### src/rtl/silife_matrix_wb_bridge_if.sv
// Wishbone classic slave bundle for the SiLife matrix bridge.
interface silife_matrix_wb_bridge_if;
  logic        i_wb_cyc;
  logic        i_wb_stb;
  logic        i_wb_we;
  logic [3:0]  i_wb_sel;
  logic [31:0] i_wb_addr;
  logic [31:0] i_wb_data;
  logic        o_wb_ack;
  logic [31:0] o_wb_data;

  modport master (
    output i_wb_cyc, i_wb_stb, i_wb_we, i_wb_sel, i_wb_addr, i_wb_data,
    input  o_wb_ack, o_wb_data
  );

  modport slave (
    input  i_wb_cyc, i_wb_stb, i_wb_we, i_wb_sel, i_wb_addr, i_wb_data,
    output o_wb_ack, o_wb_data
  );
endinterface

### src/rtl/silife_matrix_wb_bridge.sv
// Wishbone row-level access to the SiLife cell matrix, with a bulk
// fill/clear engine that sweeps one row per cycle.
module silife_matrix_wb_bridge #(
  parameter int WIDTH  = 64,
  parameter int HEIGHT = 32,
  localparam int ROW_BITS = $clog2(HEIGHT)
) (
  input  logic                clk,
  input  logic                reset,
  input  logic [WIDTH-1:0]    cells,
  output logic [ROW_BITS-1:0] row_select,
  output logic [WIDTH-1:0]    set_cells,
  output logic [WIDTH-1:0]    clear_cells,
  output logic                busy,
  silife_matrix_wb_bridge_if.slave wb
);
  localparam int WPR       = (WIDTH + 31) / 32;
  localparam int WORD_BITS = (WPR > 1) ? $clog2(WPR) : 0;

  typedef enum logic {IDLE, RUN} state_t;

  state_t              state_q, state_d;
  logic [ROW_BITS-1:0] cnt_q, cnt_d;
  logic                last_q, last_d;
  logic                ack_q, ack_d;
  logic [31:0]         rdata_q, rdata_d;

  logic [31:0]      word_idx, row_idx;
  logic [1:0]       mode;
  logic             req, ctrl_acc, row_acc, in_range;
  logic [31:0]      bmask, rd_word, ctrl_word;
  logic [WIDTH-1:0] m_w, d_w;

  // Address decode, byte-lane mask placement and row word extraction.
  always_comb begin
    word_idx  = (wb.i_wb_addr >> 2) & ((32'd1 << WORD_BITS) - 32'd1);
    row_idx   = (wb.i_wb_addr >> (2 + WORD_BITS)) & ((32'd1 << ROW_BITS) - 32'd1);
    mode      = wb.i_wb_addr[13:12];
    in_range  = (word_idx < 32'(WPR)) && (row_idx < 32'(HEIGHT));
    busy      = (state_q == RUN);
    req       = wb.i_wb_cyc & wb.i_wb_stb & ~ack_q & ~reset;
    ctrl_acc  = req & wb.i_wb_addr[14];
    row_acc   = req & ~wb.i_wb_addr[14] & ~busy;
    bmask     = {{8{wb.i_wb_sel[3]}}, {8{wb.i_wb_sel[2]}},
                 {8{wb.i_wb_sel[1]}}, {8{wb.i_wb_sel[0]}}};
    ctrl_word = {16'b0, 8'(cnt_q), 6'b0, last_q, busy};
    m_w       = '0;
    d_w       = '0;
    rd_word   = '0;
    for (int b = 0; b < WIDTH; b++) begin
      if (word_idx == 32'(b / 32)) begin
        m_w[b]            = bmask[b % 32];
        d_w[b]            = wb.i_wb_data[b % 32];
        rd_word[b % 32]   = cells[b];
      end
    end
  end

  // Bulk FSM next state, control register and registered bus response.
  always_comb begin
    state_d = state_q;
    cnt_d   = cnt_q;
    last_d  = last_q;
    ack_d   = ctrl_acc | row_acc;
    rdata_d = '0;
    if (row_acc && !wb.i_wb_we && in_range) rdata_d = rd_word;
    if (ctrl_acc && !wb.i_wb_we)            rdata_d = ctrl_word;
    case (state_q)
      IDLE: begin
        if (ctrl_acc && wb.i_wb_we) begin
          last_d = wb.i_wb_data[1];
          if (wb.i_wb_data[0]) begin
            state_d = RUN;
            cnt_d   = '0;
          end
        end
      end
      RUN: begin
        if (cnt_q == ROW_BITS'(HEIGHT - 1)) begin
          state_d = IDLE;
          cnt_d   = '0;
        end else begin
          cnt_d = cnt_q + 1'b1;
        end
      end
      default: state_d = IDLE;
    endcase
  end

  // Matrix-side outputs: bulk sweep in RUN, mode-dependent strobes on a write accept.
  always_comb begin
    set_cells   = '0;
    clear_cells = '0;
    row_select  = row_idx[ROW_BITS-1:0];
    if (busy) begin
      row_select  = cnt_q;
      set_cells   = {WIDTH{last_q}};
      clear_cells = {WIDTH{~last_q}};
    end else if (row_acc && wb.i_wb_we && in_range) begin
      case (mode)
        2'b00: begin
          set_cells   = m_w & d_w;
          clear_cells = m_w & ~d_w;
        end
        2'b01: set_cells   = m_w & d_w;
        2'b10: clear_cells = m_w & d_w;
        default: begin
          set_cells   = m_w & d_w & ~cells;
          clear_cells = m_w & d_w & cells;
        end
      endcase
    end
  end

  // State and bus response registers.
  always_ff @(posedge clk) begin
    if (reset) begin
      state_q <= IDLE;
      cnt_q   <= '0;
      last_q  <= 1'b0;
      ack_q   <= 1'b0;
      rdata_q <= '0;
    end else begin
      state_q <= state_d;
      cnt_q   <= cnt_d;
      last_q  <= last_d;
      ack_q   <= ack_d;
      rdata_q <= rdata_d;
    end
  end

  assign wb.o_wb_ack  = ack_q;
  assign wb.o_wb_data = rdata_q;
endmodule

### src/flat_wrapper.sv
// flat-port wrapper written by rule: the top's interface ports become plain ports
module silife_matrix_wb_bridge_flat 
#(
  parameter int WIDTH  = 64,
  parameter int HEIGHT = 32,
  localparam int ROW_BITS = $clog2(HEIGHT)
)
  (clk, reset, cells, row_select, set_cells, clear_cells, busy, wb_i_wb_cyc, wb_i_wb_stb, wb_i_wb_we, wb_i_wb_sel, wb_i_wb_addr, wb_i_wb_data, wb_o_wb_ack, wb_o_wb_data);
  silife_matrix_wb_bridge_if wb_i ();
  input  logic clk;
  input  logic reset;
  input  logic [WIDTH-1:0] cells;
  output logic [ROW_BITS-1:0] row_select;
  output logic [WIDTH-1:0] set_cells;
  output logic [WIDTH-1:0] clear_cells;
  output logic busy;
  input wire logic [$bits(wb_i.i_wb_cyc)-1:0] wb_i_wb_cyc;
  input wire logic [$bits(wb_i.i_wb_stb)-1:0] wb_i_wb_stb;
  input wire logic [$bits(wb_i.i_wb_we)-1:0] wb_i_wb_we;
  input wire logic [$bits(wb_i.i_wb_sel)-1:0] wb_i_wb_sel;
  input wire logic [$bits(wb_i.i_wb_addr)-1:0] wb_i_wb_addr;
  input wire logic [$bits(wb_i.i_wb_data)-1:0] wb_i_wb_data;
  output wire logic [$bits(wb_i.o_wb_ack)-1:0] wb_o_wb_ack;
  output wire logic [$bits(wb_i.o_wb_data)-1:0] wb_o_wb_data;
  assign wb_i.i_wb_cyc = wb_i_wb_cyc;
  assign wb_i.i_wb_stb = wb_i_wb_stb;
  assign wb_i.i_wb_we = wb_i_wb_we;
  assign wb_i.i_wb_sel = wb_i_wb_sel;
  assign wb_i.i_wb_addr = wb_i_wb_addr;
  assign wb_i.i_wb_data = wb_i_wb_data;
  assign wb_o_wb_ack = wb_i.o_wb_ack;
  assign wb_o_wb_data = wb_i.o_wb_data;
  silife_matrix_wb_bridge #(.WIDTH(WIDTH), .HEIGHT(HEIGHT)) u_core (.clk(clk), .reset(reset), .cells(cells), .row_select(row_select), .set_cells(set_cells), .clear_cells(clear_cells), .busy(busy), .wb(wb_i));
endmodule
### config.mk
export PLATFORM = ihp-sg13g2
export DESIGN_NAME = silife_matrix_wb_bridge_flat
export DESIGN_NICKNAME = d
export VERILOG_FILES = /design/src/rtl/silife_matrix_wb_bridge_if.sv /design/src/rtl/silife_matrix_wb_bridge.sv /design/src/flat_wrapper.sv
export SDC_FILE = /design/constraint.sdc
export NUM_CORES = 1
export LEC_CHECK = 0
export ABC_CLOCK_PERIOD_IN_PS = 2100
export BUFFER_PORTS_ARGS = -buffer_cell sg13g2_buf_4
export CORE_MARGIN = 18
export CORE_UTILIZATION = 40
export DETAILED_ROUTE_END_ITERATION = 8
export PLACE_DENSITY = 0.77
export SLEW_MARGIN = 0
export SYNTH_ARGS = -nofsm -noshare
export SYNTH_HDL_FRONTEND = slang
export SYNTH_SLANG_ARGS = --single-unit
### constraint.sdc
create_clock -name clk -period 2.1 [get_ports clk]
set_input_delay 0.21 -clock clk [delete_from_list [all_inputs] [get_ports clk]]
set_output_delay 0.21 -clock clk [all_outputs]
set_load 0.02 [all_outputs]
### ihp-sg13g2_excerpts/config.mk
# Excerpt of ihp-sg13g2/config.mk
# A value set with ?= is a default, which the design's own settings replace.
export DONT_USE_CELLS += \
sg13g2_lgcp_1 \
sg13g2_sighold \
sg13g2_slgcp_1 \
sg13g2_dfrbp_2
export MIN_ROUTING_LAYER    ?= Metal2
export MAX_ROUTING_LAYER    ?= Metal5
### ihp-sg13g2_excerpts/tech.lef
# Excerpt of ihp-sg13g2/lef/sg13g2_tech.lef
LAYER Metal2
  TYPE ROUTING ;
  DIRECTION VERTICAL ;
  PITCH 0.48 ;
  WIDTH 0.20 ;
END Metal2
LAYER Metal3
  TYPE ROUTING ;
  DIRECTION HORIZONTAL ;
  PITCH 0.42 ;
  WIDTH 0.20 ;
END Metal3
LAYER Metal4
  TYPE ROUTING ;
  DIRECTION VERTICAL ;
  PITCH 0.48 ;
  WIDTH 0.20 ;
END Metal4
LAYER Metal5
  TYPE ROUTING ;
  DIRECTION HORIZONTAL ;
  PITCH 0.42 ;
  WIDTH 0.20 ;
END Metal5
# Excerpt of ihp-sg13g2/lef/sg13g2_stdcell.lef
SITE CoreSite
  CLASS CORE ;
  SIZE 0.48 BY 3.78 ;
END CoreSite
### ihp-sg13g2_excerpts/setRC.tcl
# Excerpt of ihp-sg13g2/setRC.tcl
# Resistance in kohm and capacitance in pF, per um of wire. Final timing uses extracted values instead.
set_layer_rc -layer Metal2 -resistance 2.53519E-03 -capacitance 1.69121E-04
set_layer_rc -layer Metal3 -resistance 1.54329E-03 -capacitance 1.82832E-04
set_layer_rc -layer Metal4 -resistance 6.31424E-04 -capacitance 1.66454E-04
set_layer_rc -layer Metal5 -resistance 6.84051E-04 -capacitance 8.57431E-05
set_wire_rc -signal -resistance 2.07259E-03 -capacitance 1.73072E-04
set_wire_rc -clock -resistance 2.48603E-03 -capacitance 1.44812E-04
### ihp-sg13g2_excerpts/cells.lib
/* An excerpt, not the whole library; the values are those that the flow read. Cells: for some kinds
   of gate, the type with the most instances after synthesis of run 1. It also covers part of the
   worst setup path after layout of run 1. Some of that path's arcs have their delay table, in full.
   Everything else is left out. */
/* ihp-sg13g2/lib/sg13g2_stdcell_typ_1p20V_25C.lib */
library (sg13g2_stdcell_typ_1p20V_25C) {
  delay_model : table_lookup;
  capacitive_load_unit (1,pf);
  leakage_power_unit : "1pW";
  time_unit : "1ns";
  voltage_unit : "1V";
  nom_temperature : 25;
  nom_voltage : 1.2;
  operating_conditions (sg13g2_stdcell_typ_1p20V_25C) {
    process : 1;
    temperature : 25;
    voltage : 1.2;
  }
  lu_table_template (TIMING_DELAY_7x7ds1) {
    variable_1 : input_net_transition;
    variable_2 : total_output_net_capacitance;
  }
  cell (sg13g2_a21oi_1) {
    area : 9.072;
    cell_leakage_power : 114.477;
    pin (Y) {
      direction : "output";
      function : "!((A1*A2)+B1)";
    }
    pin (A1) {
      direction : "input";
      capacitance : 0.00301392;
    }
    pin (A2) {
      direction : "input";
      capacitance : 0.00304949;
    }
    pin (B1) {
      direction : "input";
      capacitance : 0.00287829;
    }
  }
  cell (sg13g2_buf_4) {
    area : 14.5152;
    pin (X) {
      direction : "output";
      function : "A";
      timing () {
        related_pin : "A";
        timing_sense : positive_unate;
        timing_type : combinational;
        cell_rise (TIMING_DELAY_7x7ds1) {
          index_1 ("0.0186, 0.0966, 0.174, 0.3294, 0.6408, 1.263, 2.5074");
          index_2 ("0.001, 0.0936, 0.156, 0.2592, 0.432, 0.72, 1.2");
          values ( \
            "0.0708627, 0.146472, 0.190494, 0.262318, 0.382614, 0.582578, 0.915767", \
            "0.112562, 0.189354, 0.233147, 0.305124, 0.425221, 0.625319, 0.958699", \
            "0.142069, 0.221334, 0.264958, 0.336668, 0.456993, 0.657009, 0.989728", \
            "0.186016, 0.270647, 0.313167, 0.384914, 0.504516, 0.704125, 1.03711", \
            "0.250398, 0.343617, 0.387176, 0.458528, 0.576566, 0.774763, 1.10751", \
            "0.343592, 0.452729, 0.497676, 0.567669, 0.685707, 0.882699, 1.21466", \
            "0.476174, 0.609273, 0.659483, 0.731131, 0.84833, 1.04444, 1.3752" \
          );
        }
      }
    }
    pin (A) {
      direction : "input";
      capacitance : 0.00370215;
    }
  }
  cell (sg13g2_dfrbpq_1) {
    area : 48.9888;
    pin (Q) {
      direction : "output";
      function : "IQ";
      timing () {
        related_pin : "CLK";
        timing_sense : non_unate;
        timing_type : rising_edge;
        cell_fall (TIMING_DELAY_7x7ds1) {
          index_1 ("0.0186, 0.0966, 0.174, 0.3294, 0.6408, 1.263, 2.5074");
          index_2 ("0.001, 0.0234, 0.039, 0.0648, 0.108, 0.18, 0.3");
          values ( \
            "0.154285, 0.209118, 0.243731, 0.300859, 0.396453, 0.555453, 0.820278", \
            "0.191894, 0.246853, 0.281603, 0.338701, 0.434144, 0.593605, 0.857955", \
            "0.217177, 0.272107, 0.306819, 0.363899, 0.459339, 0.618299, 0.883161", \
            "0.253708, 0.308658, 0.343414, 0.400468, 0.495945, 0.654813, 0.919667", \
            "0.304544, 0.359502, 0.394272, 0.451322, 0.546755, 0.705678, 0.97054", \
            "0.373717, 0.428682, 0.463415, 0.520528, 0.615938, 0.774976, 1.03977", \
            "0.460282, 0.51517, 0.549932, 0.607023, 0.702482, 0.861511, 1.12629" \
          );
        }
      }
    }
    pin (CLK) {
      direction : "input";
      capacitance : 0.00276968;
    }
    pin (D) {
      direction : "input";
      capacitance : 0.00141962;
    }
    pin (RESET_B) {
      direction : "input";
      capacitance : 0.00508666;
    }
    ff (IQ,IQN) {
      clear : "RESET_B'";
      clocked_on : "CLK";
      next_state : "D";
    }
  }
  cell (sg13g2_nand2_1) {
    area : 7.2576;
    cell_leakage_power : 81.2456;
    pin (Y) {
      direction : "output";
      function : "!(A*B)";
    }
    pin (A) {
      direction : "input";
      capacitance : 0.00288593;
    }
    pin (B) {
      direction : "input";
      capacitance : 0.00297812;
    }
  }
  cell (sg13g2_nor2_1) {
    area : 7.2576;
    cell_leakage_power : 82.9235;
    pin (Y) {
      direction : "output";
      function : "!(A+B)";
    }
    pin (A) {
      direction : "input";
      capacitance : 0.00304068;
    }
    pin (B) {
      direction : "input";
      capacitance : 0.00291906;
    }
  }
  cell (sg13g2_o21ai_1) {
    area : 9.072;
    cell_leakage_power : 126.64;
    pin (Y) {
      direction : "output";
      function : "!((A1+A2)*B1)";
      timing () {
        related_pin : "A1";
        timing_sense : negative_unate;
        timing_type : combinational;
        cell_rise (TIMING_DELAY_7x7ds1) {
          index_1 ("0.0186, 0.0966, 0.174, 0.3294, 0.6408, 1.263, 2.5074");
          index_2 ("0.001, 0.0234, 0.039, 0.0648, 0.108, 0.18, 0.3");
          values ( \
            "0.0668415, 0.223627, 0.330984, 0.508018, 0.804765, 1.29807, 2.12143", \
            "0.0953483, 0.256032, 0.363672, 0.540956, 0.837477, 1.33134, 2.15476", \
            "0.113884, 0.283765, 0.391799, 0.569293, 0.86581, 1.36012, 2.18272", \
            "0.14018, 0.334521, 0.447091, 0.626565, 0.923634, 1.41808, 2.24234", \
            "0.177062, 0.419033, 0.545726, 0.737104, 1.04045, 1.5361, 2.35958", \
            "0.230108, 0.545586, 0.69841, 0.92049, 1.25197, 1.76604, 2.59242", \
            "0.311662, 0.729801, 0.929623, 1.20332, 1.59581, 2.17108, 3.04503" \
          );
        }
      }
    }
    pin (A1) {
      direction : "input";
      capacitance : 0.00337155;
    }
    pin (A2) {
      direction : "input";
      capacitance : 0.0033406;
    }
    pin (B1) {
      direction : "input";
      capacitance : 0.00320963;
    }
  }
}
# Word-level counts from Yosys, hierarchy flattened
# Index checks and enable logic that the tools add are counted.
# W data, S select, Z words.
# totals
in_bits	137
elab_cells	200
ff_bits	40
# classes
n_eq_ne	5
bitwise_logic	19
n_lt_le_gt_ge	2
mux	153
reduce_logical	14
add_sub_neg	1
# op_table
operator	n
$and A64 B64 Y64	4
$mux W64	4
$pmux W64 S3	1
$mux W1	139
$not A64 Y64	2
$pmux W64 S2	1
$logic_not A32 Y1	1
$mux W13	2
$mux W5	4
$pmux W5 S2	1
$logic_and A1 B1 Y1	7
$and A1 B1 Y1	6
$lt A5 B6 Y1 const B	1
$not A1 Y1	6
$add A5 B1 Y5 const B	1
$eq A5 B5 Y1 const B	1
$ne A2 B2 Y1 const B	2
$reduce_and A2 Y1	2
$reduce_or A3 Y1	1
$eq A2 B1 Y1 const B	1
$eq A2 B2 Y1 const B	1
$logic_not A2 Y1	1
$lt A1 B2 Y1 const B	1
$pmux W1 S2	1
other kinds (3)	3

# Depth between registers and ports, before layout
# Gate-level depths: netlist of run 1.
# logic_depth
ltp_word	9
depth_mapped	9

# Least setup slack after synthesis of run 1
# No wires, ideal clock.
# synth_path
path_type	input to output
from	in reset
to	out clear_cells[10]
required_ns	1.890
setup_slack_ns	0.665
arrival_time_ns	1.225
path_buffers	3
stages	7
cell_sequence	buf_8 > nand2b_1 > buf_4 > nor4_2 > nand2_2 > buf_4 > o21ai_1
# synth_via
elab_chain_len	8
# synth_lines
element	line	source
start, declared	flat_wrapper.sv:11	input logic reset;
$not A1 Y1	silife_matrix_wb_bridge.sv:41	req = wb.i_wb_cyc & wb.i_wb_stb & ~ack_q & ~reset;
$and A1 B1 Y1	silife_matrix_wb_bridge.sv:41	
$and A1 B1 Y1 (2 in series)	silife_matrix_wb_bridge.sv:43	row_acc = req & ~wb.i_wb_addr[14] & ~busy;
$logic_and A1 B1 Y1 (2 in series)	silife_matrix_wb_bridge.sv:99	end else if (row_acc && wb.i_wb_we && in_range) begin
$mux W64	silife_matrix_wb_bridge.sv:99	
$mux W64	silife_matrix_wb_bridge.sv:95	if (busy) begin
end, declared	flat_wrapper.sv:15	output logic [WIDTH-1:0] clear_cells;
# No other way between the ends.

# Worst setup path in the final report of run 1
# layout_path
from	reg u_core.ack_q (netlist: u_core.wb.o_wb_ack)
to	out clear_cells[24]
# layout_via
elab_chain_len	9
# layout_lines
element	line	source
start, declared	silife_matrix_wb_bridge.sv:25	logic ack_q, ack_d;
start signal, assigned	silife_matrix_wb_bridge.sv:127	ack_q <= ack_d;
$not A1 Y1	silife_matrix_wb_bridge.sv:41	
$and A1 B1 Y1 (2 in series)	silife_matrix_wb_bridge.sv:41	
$and A1 B1 Y1 (2 in series)	silife_matrix_wb_bridge.sv:43	
$logic_and A1 B1 Y1 (2 in series)	silife_matrix_wb_bridge.sv:99	
$mux W64	silife_matrix_wb_bridge.sv:99	
$mux W64	silife_matrix_wb_bridge.sv:95	
# No other way between the ends.

# The excerpt's cells in the synthesized netlist of run 1
# synth_cell_usage
cell_type	n	total_area_um2
o21ai_1	185	1678.3
a21oi_1	91	825.6
nand2_1	77	558.8
nor2_1	63	457.2
dfrbpq_1	40	1959.6
buf_4	9	130.6
types not in the excerpt (21)	224	2287.7
total	689	7897.9

# Cell delays on the worst setup path of the routed design of run 1
# With extracted wires. A load is pins plus wire; the timer also models wire resistance, so a delay can differ from the table's value at that load.
# layout_path_start
path_type	register to output
launch_clk_at_ns	0.1722
# layout_arcs
cell_type	pins	edges	wire_delay_in_ns	in_slew_ns	output_load_pF	cell_delay_ns
dfrbpq_1	CLK to Q	rise to fall	0.0000	0.0287	0.0079	0.1761
nand2b_1	A_N to Y	fall to fall	0.0001	0.0333	0.0303	0.1930
nor4_2	B to Y	fall to rise	0.0004	0.1803	0.0429	0.4061
nand2_2	B to Y	rise to fall	0.0004	0.4052	0.0398	0.2447
buf_1	A to X	fall to fall	0.0011	0.1902	0.0388	0.2007
o21ai_1	A1 to Y	fall to rise	0.0007	0.1263	0.0066	0.1439
buf_4	A to X	rise to rise	0.0001	0.1060	0.0246	0.1356
# layout_capture
arrival_time_ns	1.6754
required_ns	1.8900
setup_slack_ns	0.2146

==> results of run 1 <==
-- cell type report --
cell class	count	area [sq um]	share of cell area (%)
Timing Repair Buffer	371	4730	37.7
Inverter	5	27.2	0.217
Tie cell	40	290	2.31
Multi-Input combinational cell	575	5320	42.4
Clock buffer	9	212	1.69
Sequential cell	40	1960	15.6
-- flip-flops by register name, indices dropped and copies added, names as in the netlist --
signal / count
u_core.last_q: 1
u_core.busy: 1
u_core.wb.o_wb_data: 32
u_core.cnt_q: 5
u_core.wb.o_wb_ack: 1
-- layer usage --
layer   vias up  GRT usage [%]  wire, um
Metal1     3055              -         -
Metal2     2701           27.3     13700
Metal3      103           19.5     13400
Metal4        4              0       665
Metal5        -              0        24
-- worst paths after layout --
check                                        start  slack, ns                      end
worst min register to register       u_core.last_q       0.33            u_core.last_q
worst max register to register  u_core.wb.o_wb_ack       0.69  u_core.wb.o_wb_data[29]
worst max-delay path            u_core.wb.o_wb_ack       0.21          clear_cells[24]
worst min-delay path                         reset       0.20            u_core.last_q
-- stage by stage --
| step | hold WS (ns) | area (sq um) | instances |
|---|---|---|---|
| 2_1_floorplan | 0.298 | 8180 | 728 |
| 3_3_place_gp | 0.320 | 12300 | 1031 |
| 3_5_place_dp | 0.321 | 12300 | 1031 |
| 4_1_cts | 0.180 | 12500 | 1040 |
| 5_1_grt | 0.180 | 12500 | 1040 |
| 6_report | 0.196 | 12500 | 1040 |
-- report_power, final --
| group | internal [mW] | total, mW | switching, mW |
|---|---|---|---|
| registers | 1.04 | 1.04 | 0.00173 |
| clock network | 0.315 | 0.526 | 0.211 |
| logic | 0.243 | 0.506 | 0.262 |
-- synthesized netlist by cell type (5+ instances only) --
master	count	area share, %
o21ai_1	185	21
a21oi_1	91	10
nand2_1	77	7.1
nor2_1	63	5.8
buf_1	55	5.1
dfrbpq_1	40	25
nor2b_1	33	3.8
and2_1	31	3.6
xor2_1	30	5.5
mux2_1	12	2.8
nand2b_1	11	1.3
buf_4	9	1.7
nand2_2	8	1.1
nand3_1	7	0.80
a22oi_1	6	0.82
inv_1	5	0.34
nand4_1	5	0.69
-- cell families (layout without fill, tap and decap cells) --
| kind of cell | count (synthesis) | count (layout) | share of synthesized area (%) |
|---|---|---|---|
| AOI/OAI and AO/OA | 285 | 285 | 33.1 |
| xor gates and xnor gates | 30 | 30 | 5.51 |
| buffers and inverters | 73 | 385 | 7.70 |
| DFF | 40 | 40 | 24.8 |
| muxes | 12 | 12 | 2.76 |
| other | 1 | 40 | 0.0919 |
| and+or+nand+nor | 248 | 248 | 26.1 |
==> key figures, run 1 <==
Timing
  – Max Transition Viols Final: 0
  – Final setup fails: 0
  – Total Neg Setup Slack: 0 ns
  – Number of max-fanout violations in the final report: 0
  – Final critical delay including setup and external delays: 1.89 ns
  – F_max: 530 MHz
  – Final hold violation count: 0
  – Clock tree skew after final layout: around 0.0035 ns
  – Final clock period utilization by the worst path: 89.8%
  – Transition time of the tightest slew-check pin: between 0.4 and 0.5 ns
  – Unrepaired setup endpoints after global routing: false
  – Post-route worst setup slack: 0.215 ns
  – Worst rel slew slack: a little over four fifths

Critical path
  – Critical Path Fanout Max: 8
  – Total stage count of the critical path: 6
  – CP arrival: 1.68 ns
  – Count of cells along the worst register-to-register path: 6
  – Category of the worst setup path capture point: primary output
  – Required arrival time at the worst endpoint: 1.89 ns
  – Number of buffer and inverter instances along the worst setup path: 2
  – Family with the most delay on the worst path: simple AND/OR/NAND/NOR gates
  – Setup Crit Path Kind: reg -> out
  – CP max stage cell: nor4_2
  – Element type at the critical path start: register
  – Largest stage delay on the critical path: 0.41 ns
  – Ordered cell list for the critical path: nand2b_1 > nor4_2 > nand2_2 > buf_1 > o21ai_1 > buf_4

Place
  – Setup WS pre-CTS: 0.282 ns
  – # port buffers: 280
  – Final estimated routing congestion in global placement: 0.563
  – Half-perimeter wire length of the detailed placement result: approximately 24000 um

CTS
  – Number of hold-repair buffers added at the cts stage: 0
  – Total number of clock tree sinks: 40
  – CTS tree: done
  – Worst-Skew Late Latency: 0.17 ns
  – Clock Path Buffers: 2
  – Number of gates given a new drive strength after cts: 0
  – H-Tree Level Count: 3
  – Clock edge transition at the registers on the reported setup and hold paths: 0.03 ns
  – Number of buffers inserted to repair setup after CTS: 0
  – Root buffer selected by CTS: buf_8
  – CTS Buf Count: 9

Floorplan
  – Std-Cell Core Area: 19100 sq um
  – Vertical die dimension: 177 um
  – I/O pin cnt: between 300 and 400
  – Number of well taps: 0
  – Row count: 36
  – Die Wd: 177 um
  – Starting density of the core: 41.4%
  – Total Die Area: between 30000 and 40000 sq um

Run status
  – Outcome: finished clean

Layout
  – Area growth from synthesis to final layout: 58.8%
  – Commonest non-fill, non-tap cell in the layout: buf_4
  – Most frequent cells in the layout: 280 x buf_4, 185 x o21ai_1, 91 x a21oi_1
  – Layout Utilization: 65.8%
  – Antenna diode instance count: 0
  – # nets final: around 1200
  – Filler cell count: 1076
  – Fraction of final layout cells with drive strength greater than 1: 29.1%

Run
  – Total of max-cap violations: 0

Routing
  – Aggregate routed wire length: between 20000 and 30000 um
  – Avg WL per Cell: 26.7 um
  – Post-DRT Antenna Nets: 0
  – Vias post-DR: around 6000
  – Via count normalized by instance count: approximately 5.6
  – Post-detailed-route DRC marker count: 0
  – Iteration-0 DRC Markers: 300
  – Length of the first detailed-routing pass in iterations: 5

Global routing
  – First-pass GRT wire length: a little over 40000 um
  – Number of antenna violations at the first check in global routing: 0
  – Global-route total usage across every layer: between 10% and 20%
  – Largest net degree at the start of global routing: 9
  – Vias in the first global route: roughly 5700
  – Global route overflow: 0

Synthesis
  – Seq/Total Area, Yosys: between 20% and 30%
  – Count of mapped cells out of synthesis: 689
  – Netlist area before placement: slightly below 8000 sq um
  – Leading register cell type out of synthesis: dfrbpq_1
  – Yosys warning total: 1
  – Average size of a mapped cell: ~11 sq um
  – Number of distinct library cells after synthesis: 27
  – Synth Register Bits: 40

Power
  – Worst IR drop on VDD: between 0.004 and 0.005 V
  – P per Cell Area: 165 nW/um^2
  – Tot Pwr: 2.07 mW
  – Static Leakage: 505 nW

Hold path
  – Number of cells on the worst hold path: 2
  – Path category of the worst min-delay check: in -> reg
No activity file was read; power rests on OpenSTA's default activity.
==> run 2, diff against run 1 <==
- RECOVER_POWER: default -> 50
==> run 2 against run 1 <==
Effect of this change: clock power hardly changed; worst hold slack worse by 0.00069 ns; die area stayed put; power is 0.40% lower; largest cell class unchanged.
==> key figures, run 2 (synthesis results as in run 1) <==
Timing
  – Number of max-fanout violations in the final report: 0 (unchanged)
  – Final critical delay including setup and external delays: 1.92 ns (+0.0328 ns)
  – Worst rel slew slack: 85.5% (+1.6 points)
  – F_max: 521 MHz (-1.7%)
  – Final hold violation count: 0 (unchanged)
  – Max Transition Viols Final: 0 (unchanged)
  – Final setup fails: 0 (unchanged)
  – Unrepaired setup endpoints after global routing: false
  – Clock tree skew after final layout: 0.00259 ns (-0.000942 ns)
  – Transition time of the tightest slew-check pin: 0.365 ns (-0.0407 ns)
  – Hold Worst Slack: 0.195 ns (-0.000688 ns)
  – Total Neg Setup Slack: 0 ns (unchanged)
  – Final clock period utilization by the worst path: 91.3% (+1.6 points)

Layout
  – Commonest non-fill, non-tap cell in the layout: buf_4
  – Antenna diode instance count: 0 (unchanged)
  – Number of flip-flops under the largest register name: 32 (unchanged)
  – Post-layout instance area: 12100 sq um (-3.3%)
  – Filler cell count: 1114 (+3.5%)
  – Area growth from synthesis to final layout: 53.6%
  – Multi-input gate area in the final layout: 5310 sq um (-0.27%)
  – # nets final: 1179 (unchanged)
  – Register area: 1960 sq um (unchanged)
  – Most frequent cells in the layout: 225 x buf_4, 185 x o21ai_1, 142 x buf_1
  – Fraction of final layout cells with drive strength greater than 1: 23.5% (-5.7 points)

Routing
  – Iteration-0 DRC Markers: 291 (-3.0%)
  – Aggregate routed wire length: 27700 um (about the same)
  – Via count normalized by instance count: 5.59 (-0.84%)
  – Vias post-DR: 5814 (-0.84%)
  – Post-detailed-route DRC marker count: 0 (unchanged)
  – Post-DRT Antenna Nets: 0 (unchanged)
  – Avg WL per Cell: 26.7 um (about the same)
  – Length of the first detailed-routing pass in iterations: 5 (unchanged)

Power
  – Part of the total power dissipated in sequential elements: 50.4% (about the same)
  – Static Leakage: 516 nW (+2.2%)
  – Part of the power in the clock network: 25.6% (+0.2 points)
  – Switching Fraction: 23.0% (+0.094 points)
  – Switching component of the power: 475 uW (about the same)
  – P per Cell Area: 170 nW/um^2 (+3.0%)
  – Worst IR drop on VDD: 0.00468 V (-3.8%)
  – Combinational share of power: 24.0% (-0.4 points)
  – Int Pwr: 1.59 mW (-0.52%)

Global routing
  – Global-route total usage across every layer: 11.5% (unchanged)
  – First-pass GRT wire length: 40600 um (unchanged)
  – Global route overflow: 0 (unchanged)
  – Number of antenna violations at the first check in global routing: 0 (unchanged)
  – Vias in the first global route: 5731 (unchanged)
  – Largest net degree at the start of global routing: 9 (unchanged)

CTS
  – Total number of clock tree sinks: 40 (unchanged)
  – Clock edge transition at the registers on the reported setup and hold paths: 0.03 ns (about the same)
  – Worst-Skew Late Latency: 0.17 ns (about the same)
  – Number of buffers inserted to repair setup after CTS: 0 (unchanged)
  – Number of gates given a new drive strength after cts: 0 (unchanged)
  – H-Tree Level Count: 3 (unchanged)
  – Clock Path Buffers: 2 (unchanged)
  – Number of hold-repair buffers added at the cts stage: 0 (unchanged)
  – CTS tree: done
  – CTS Buf Count: 9 (unchanged)
  – Root buffer selected by CTS: buf_8

Critical path
  – Category of the worst setup path capture point: primary output
  – Required arrival time at the worst endpoint: 1.89 ns (about the same)
  – Critical Path Fanout Max: 6 (-2)
  – Element type at the critical path start: register
  – Setup Crit Path Kind: reg -> out
  – CP arrival: 1.71 ns (+0.03 ns)
  – Count of cells along the worst register-to-register path: 6 (unchanged)

Floorplan
  – Die Wd: 177 um (unchanged)
  – I/O pin cnt: 304 (unchanged)
  – Row count: 36 (unchanged)
  – Number of well taps: 0 (unchanged)
  – Starting density of the core: 41.4% (unchanged)
  – Total Die Area: 31200 sq um (unchanged)
  – Vertical die dimension: 177 um (unchanged)
  – Std-Cell Core Area: 19100 sq um (unchanged)

Place
  – Final estimated routing congestion in global placement: 0.563 (unchanged)
  – Half-perimeter wire length of the detailed placement result: 23800 um (unchanged)
  – Placed inst area: 12300 sq um (unchanged)
  – # port buffers: 280 (unchanged)

Hold path
  – Path category of the worst min-delay check: in -> reg
  – Number of cells on the worst hold path: 2 (unchanged)

Run status
  – Outcome: finished clean

Run
  – Total of max-cap violations: 0 (unchanged)
==> run 2: cell count changes in the layout (fill, tap and decap cells not counted) <==
cell     before  now
buf_1        87  142
buf_4       280  225
nand2_1      77   81
nand2_2       8    4
==> run 2: layout make-up <==
| type | count | share of cell area, % |
|---|---|---|
| Timing Repair Buffer | 371 | 35.7 |
| Clock buffer | 9 | 1.75 |
| Tie cell | 40 | 2.39 |
| Inverter | 5 | 0.224 |
| Sequential cell | 40 | 16.2 |
| Multi-Input combinational cell | 575 | 43.8 |
==> run 2: power groups by stage <==
stage | Combinational (mW) | Sequential [mW] | Clock [mW]
4_1_cts | 0.501 | 1.04 | 0.539
6_report | 0.496 | 1.04 | 0.528
3_3_place_gp | 0.493 | 1.05 | 0
2_1_floorplan | 0.253 | 1.05 | 0
3_5_place_dp | 0.499 | 1.05 | 0
5_1_grt | 0.542 | 1.04 | 0.567
==> run 2: layer usage <==
metal	track usage, %	routed length (um)	vias up
Metal1	-	-	3052
Metal2	27.3	13700	2653
Metal3	19.5	13400	109
Metal4	0	709	0
Metal5	0	0	-
==> run 2: worst max-delay path, cell delays in order, from the launching register on <==
cell and delay [ns]:
dfrbpq_1 0.17, nand2b_1 0.19, nor4_2 0.37, nand2_1 0.31, buf_1 0.19, o21ai_1 0.15, buf_4 0.14
==> run 2: stage by stage <==
stage	setup slack (ns)	util, %	power (mW)	instances
after detailed placement	0.282	64.7	1.55	1031
after global placement	0.274	64.7	1.54	1031
after floorplan	0.665	-	1.31	728
after global routing	0.0682	63.6	2.15	1040
final	0.182	63.6	2.07	1040
after CTS	0.195	65.8	2.08	1040
==> run 2: path summary, 6_finish.rpt <==
check,to,slack [ns],from
max,clear_cells[9],0.18,u_core.wb.o_wb_ack
min,u_core.last_q,0.20,reset
min reg2reg,u_core.last_q,0.33,u_core.last_q
max reg2reg,u_core.wb.o_wb_data[29],0.68,u_core.wb.o_wb_ack
==> run 3, diff against run 2 <==
- CORE_ASPECT_RATIO: default -> 0.75
==> run 3 against run 2 <==
Effect of this change: via count is 1.3% higher; clock power is 2% lower; clock skew hardly changed; critical endpoint is now clear_cells[37]; cell count is 0.96% higher; critical path type unchanged.
==> key figures, run 3 (synthesis results as in run 1) <==
Run
  – Total of max-cap violations: 0 (unchanged)

Routing
  – Vias post-DR: 5891 (+1.3%)
  – Routed wire length on Metal4: 501 um (-29%)
  – Aggregate routed wire length: 29600 um (+6.5%)
  – Length of the first detailed-routing pass in iterations: 6 (+1)
  – Metal3 Wirelength: 15400 um (+15%)
  – Post-DRT Antenna Nets: 0 (unchanged)
  – Iteration-0 DRC Markers: 359 (+23%)
  – Topmost layer with routed signal wires: Metal4
  – Avg WL per Cell: 28.2 um (+5.5%)
  – Post-detailed-route DRC marker count: 0 (unchanged)
  – Metal2 WL: 13600 um (-0.34%)
  – Via count normalized by instance count: 5.61 (+0.36%)

Global routing
  – Largest net degree at the start of global routing: 9 (unchanged)
  – Vias in the first global route: 6189 (+8.0%)
  – Global-route total usage across every layer: 12.4% (+0.91 points)
  – First-pass GRT wire length: 43400 um (+6.9%)
  – Global route overflow: 0 (unchanged)
  – Number of antenna violations at the first check in global routing: 0 (unchanged)

CTS
  – Total number of clock tree sinks: 40 (unchanged)
  – Number of gates given a new drive strength after cts: 0 (unchanged)
  – CTS Buf Count: 9 (unchanged)
  – H-Tree Level Count: 3 (unchanged)
  – Root buffer selected by CTS: buf_8
  – Worst-Skew Late Latency: 0.18 ns (about the same)
  – Clock edge transition at the registers on the reported setup and hold paths: 0.03 ns (about the same)
  – Number of buffers inserted to repair setup after CTS: 0 (unchanged)
  – Clock Path Buffers: 2 (unchanged)
  – Number of hold-repair buffers added at the cts stage: 0 (unchanged)
  – CTS tree: done

Timing
  – Final critical delay including setup and external delays: 1.95 ns (+0.0284 ns)
  – Max Transition Viols Final: 0 (unchanged)
  – Total Neg Setup Slack: 0 ns (unchanged)
  – Final setup fails: 0 (unchanged)
  – F_max: 514 MHz (-1.5%)
  – Final clock period utilization by the worst path: 92.7% (+1.4 points)
  – Unrepaired setup endpoints after global routing: false
  – Transition time of the tightest slew-check pin: 0.448 ns (+0.0830 ns)
  – Clock tree skew after final layout: 0.00302 ns (+0.000428 ns)
  – Worst rel slew slack: 82.1% (-3.3 points)
  – Final hold violation count: 0 (unchanged)
  – Hold Worst Slack: 0.201 ns (+0.00543 ns)
  – Number of max-fanout violations in the final report: 0 (unchanged)

Floorplan
  – Total Die Area: 31300 sq um (+0.34%)
  – Starting density of the core: 41.7% (+0.26 points)
  – Row count: 31 (-14%)
  – Vertical die dimension: 158 um (-11%)
  – Die Wd: 198 um (+12%)
  – I/O pin cnt: 304 (unchanged)
  – Number of well taps: 0 (unchanged)
  – Std-Cell Core Area: 19000 sq um (-0.62%)

Layout
  – Layout Utilization: 64.3% (+0.72 points)
  – Antenna diode instance count: 0 (unchanged)
  – Area growth from synthesis to final layout: 54.4%
  – Most frequent cells in the layout: 223 x buf_4, 185 x o21ai_1, 156 x buf_1
  – Number of flip-flops under the largest register name: 32 (unchanged)
  – Fraction of final layout cells with drive strength greater than 1: 22.9% (-0.60 points)
  – Filler cell count: 1079 (-3.1%)
  – Number of standard cells in the layout, taps in and fillers out: 1050 (+0.96%)
  – Commonest non-fill, non-tap cell in the layout: buf_4
  – # nets final: 1189 (+0.85%)

Place
  – Cell total after placement: 1038 (+0.68%)
  – # port buffers: 280 (unchanged)
  – Final estimated routing congestion in global placement: 0.605 (+7.6%)
  – Half-perimeter wire length of the detailed placement result: 25200 um (+6.0%)

Hold path
  – Startpoint of the worst hold path: reset
  – Path category of the worst min-delay check: in -> reg

Power
  – Combinational share of power: 24.6% (+0.6 points)
  – Int Pwr: 1.59 mW (about the same)
  – Part of the power in the clock network: 25.1% (-0.5 points)
  – P per Cell Area: 170 nW/um^2 (-0.34%)
  – Switching component of the power: 478 uW (+0.57%)
  – Worst IR drop on VDD: 0.00414 V (-11%)
  – Tot Pwr: 2.07 mW (+0.16%)
  – Switching Fraction: 23.1% (+0.094 points)
  – Static Leakage: 512 nW (-0.80%)
  – Part of the total power dissipated in sequential elements: 50.4% (about the same)

Critical path
  – First element of the critical path: u_core.wb.o_wb_ack
  – CP arrival: 1.74 ns (+0.03 ns)
  – Element type at the critical path start: register
  – Critical Path Fanout Max: 7 (+1)
  – Worst reg2reg path startpoint: u_core.wb.o_wb_ack
  – Required arrival time at the worst endpoint: 1.89 ns (about the same)
  – Category of the worst setup path capture point: primary output
  – Setup Crit Path Kind: reg -> out

Run status
  – Outcome: finished clean
==> run 3: layer usage <==
layer   GRT usage (%)  up-vias
Metal1              -     3074
Metal2           27.1     2707
Metal3           22.9      110
Metal4              0        0
Metal5              0        -
==> run 3: layout make-up <==
type / count / area (sq um) / area share [%]
Tie cell: 40 / 290 / 2.38
Clock buffer: 9 / 212 / 1.74
Sequential cell: 40 / 1960 / 16.1
Multi-Input combinational cell: 575 / 5300 / 43.5
Inverter: 5 / 27.2 / 0.223
Timing Repair Buffer: 381 / 4400 / 36.1
==> run 3: critical path, stage by stage, from the launching register on <==
cell      delay [ns]
dfrbpq_1        0.18
nand2b_1        0.20
nor4_2          0.44
nand2_2         0.27
buf_1           0.20
o21ai_1         0.14
buf_4           0.13
==> run 3: worst paths after layout <==
check | depth (start not counted) | endpoint | slack [ns]
worst max-delay path | 6 | clear_cells[37] | 0.15
worst min-delay path | 2 | u_core.cnt_q[0] | 0.20
worst max register to register | 5 | u_core.wb.o_wb_data[27] | 0.70
worst min register to register | 2 | u_core.last_q | 0.33
==> run 3: power groups by stage <==
stage	Combinational [mW]	Clock, mW	Sequential (mW)
after detailed placement	0.507	0	1.05
after CTS	0.510	0.529	1.04
after global placement	0.497	0	1.05
after floorplan	0.253	0	1.05
after global routing	0.555	0.561	1.04
final	0.508	0.519	1.04
==> run 3: per-stage QoR <==
step	setup WS [ns]	cell area [sq um]
2_1_floorplan	0.665	8180
3_3_place_gp	0.231	12400
3_5_place_dp	0.159	12400
4_1_cts	0.0547	12600
5_1_grt	0.0491	12200
6_report	0.153	12200
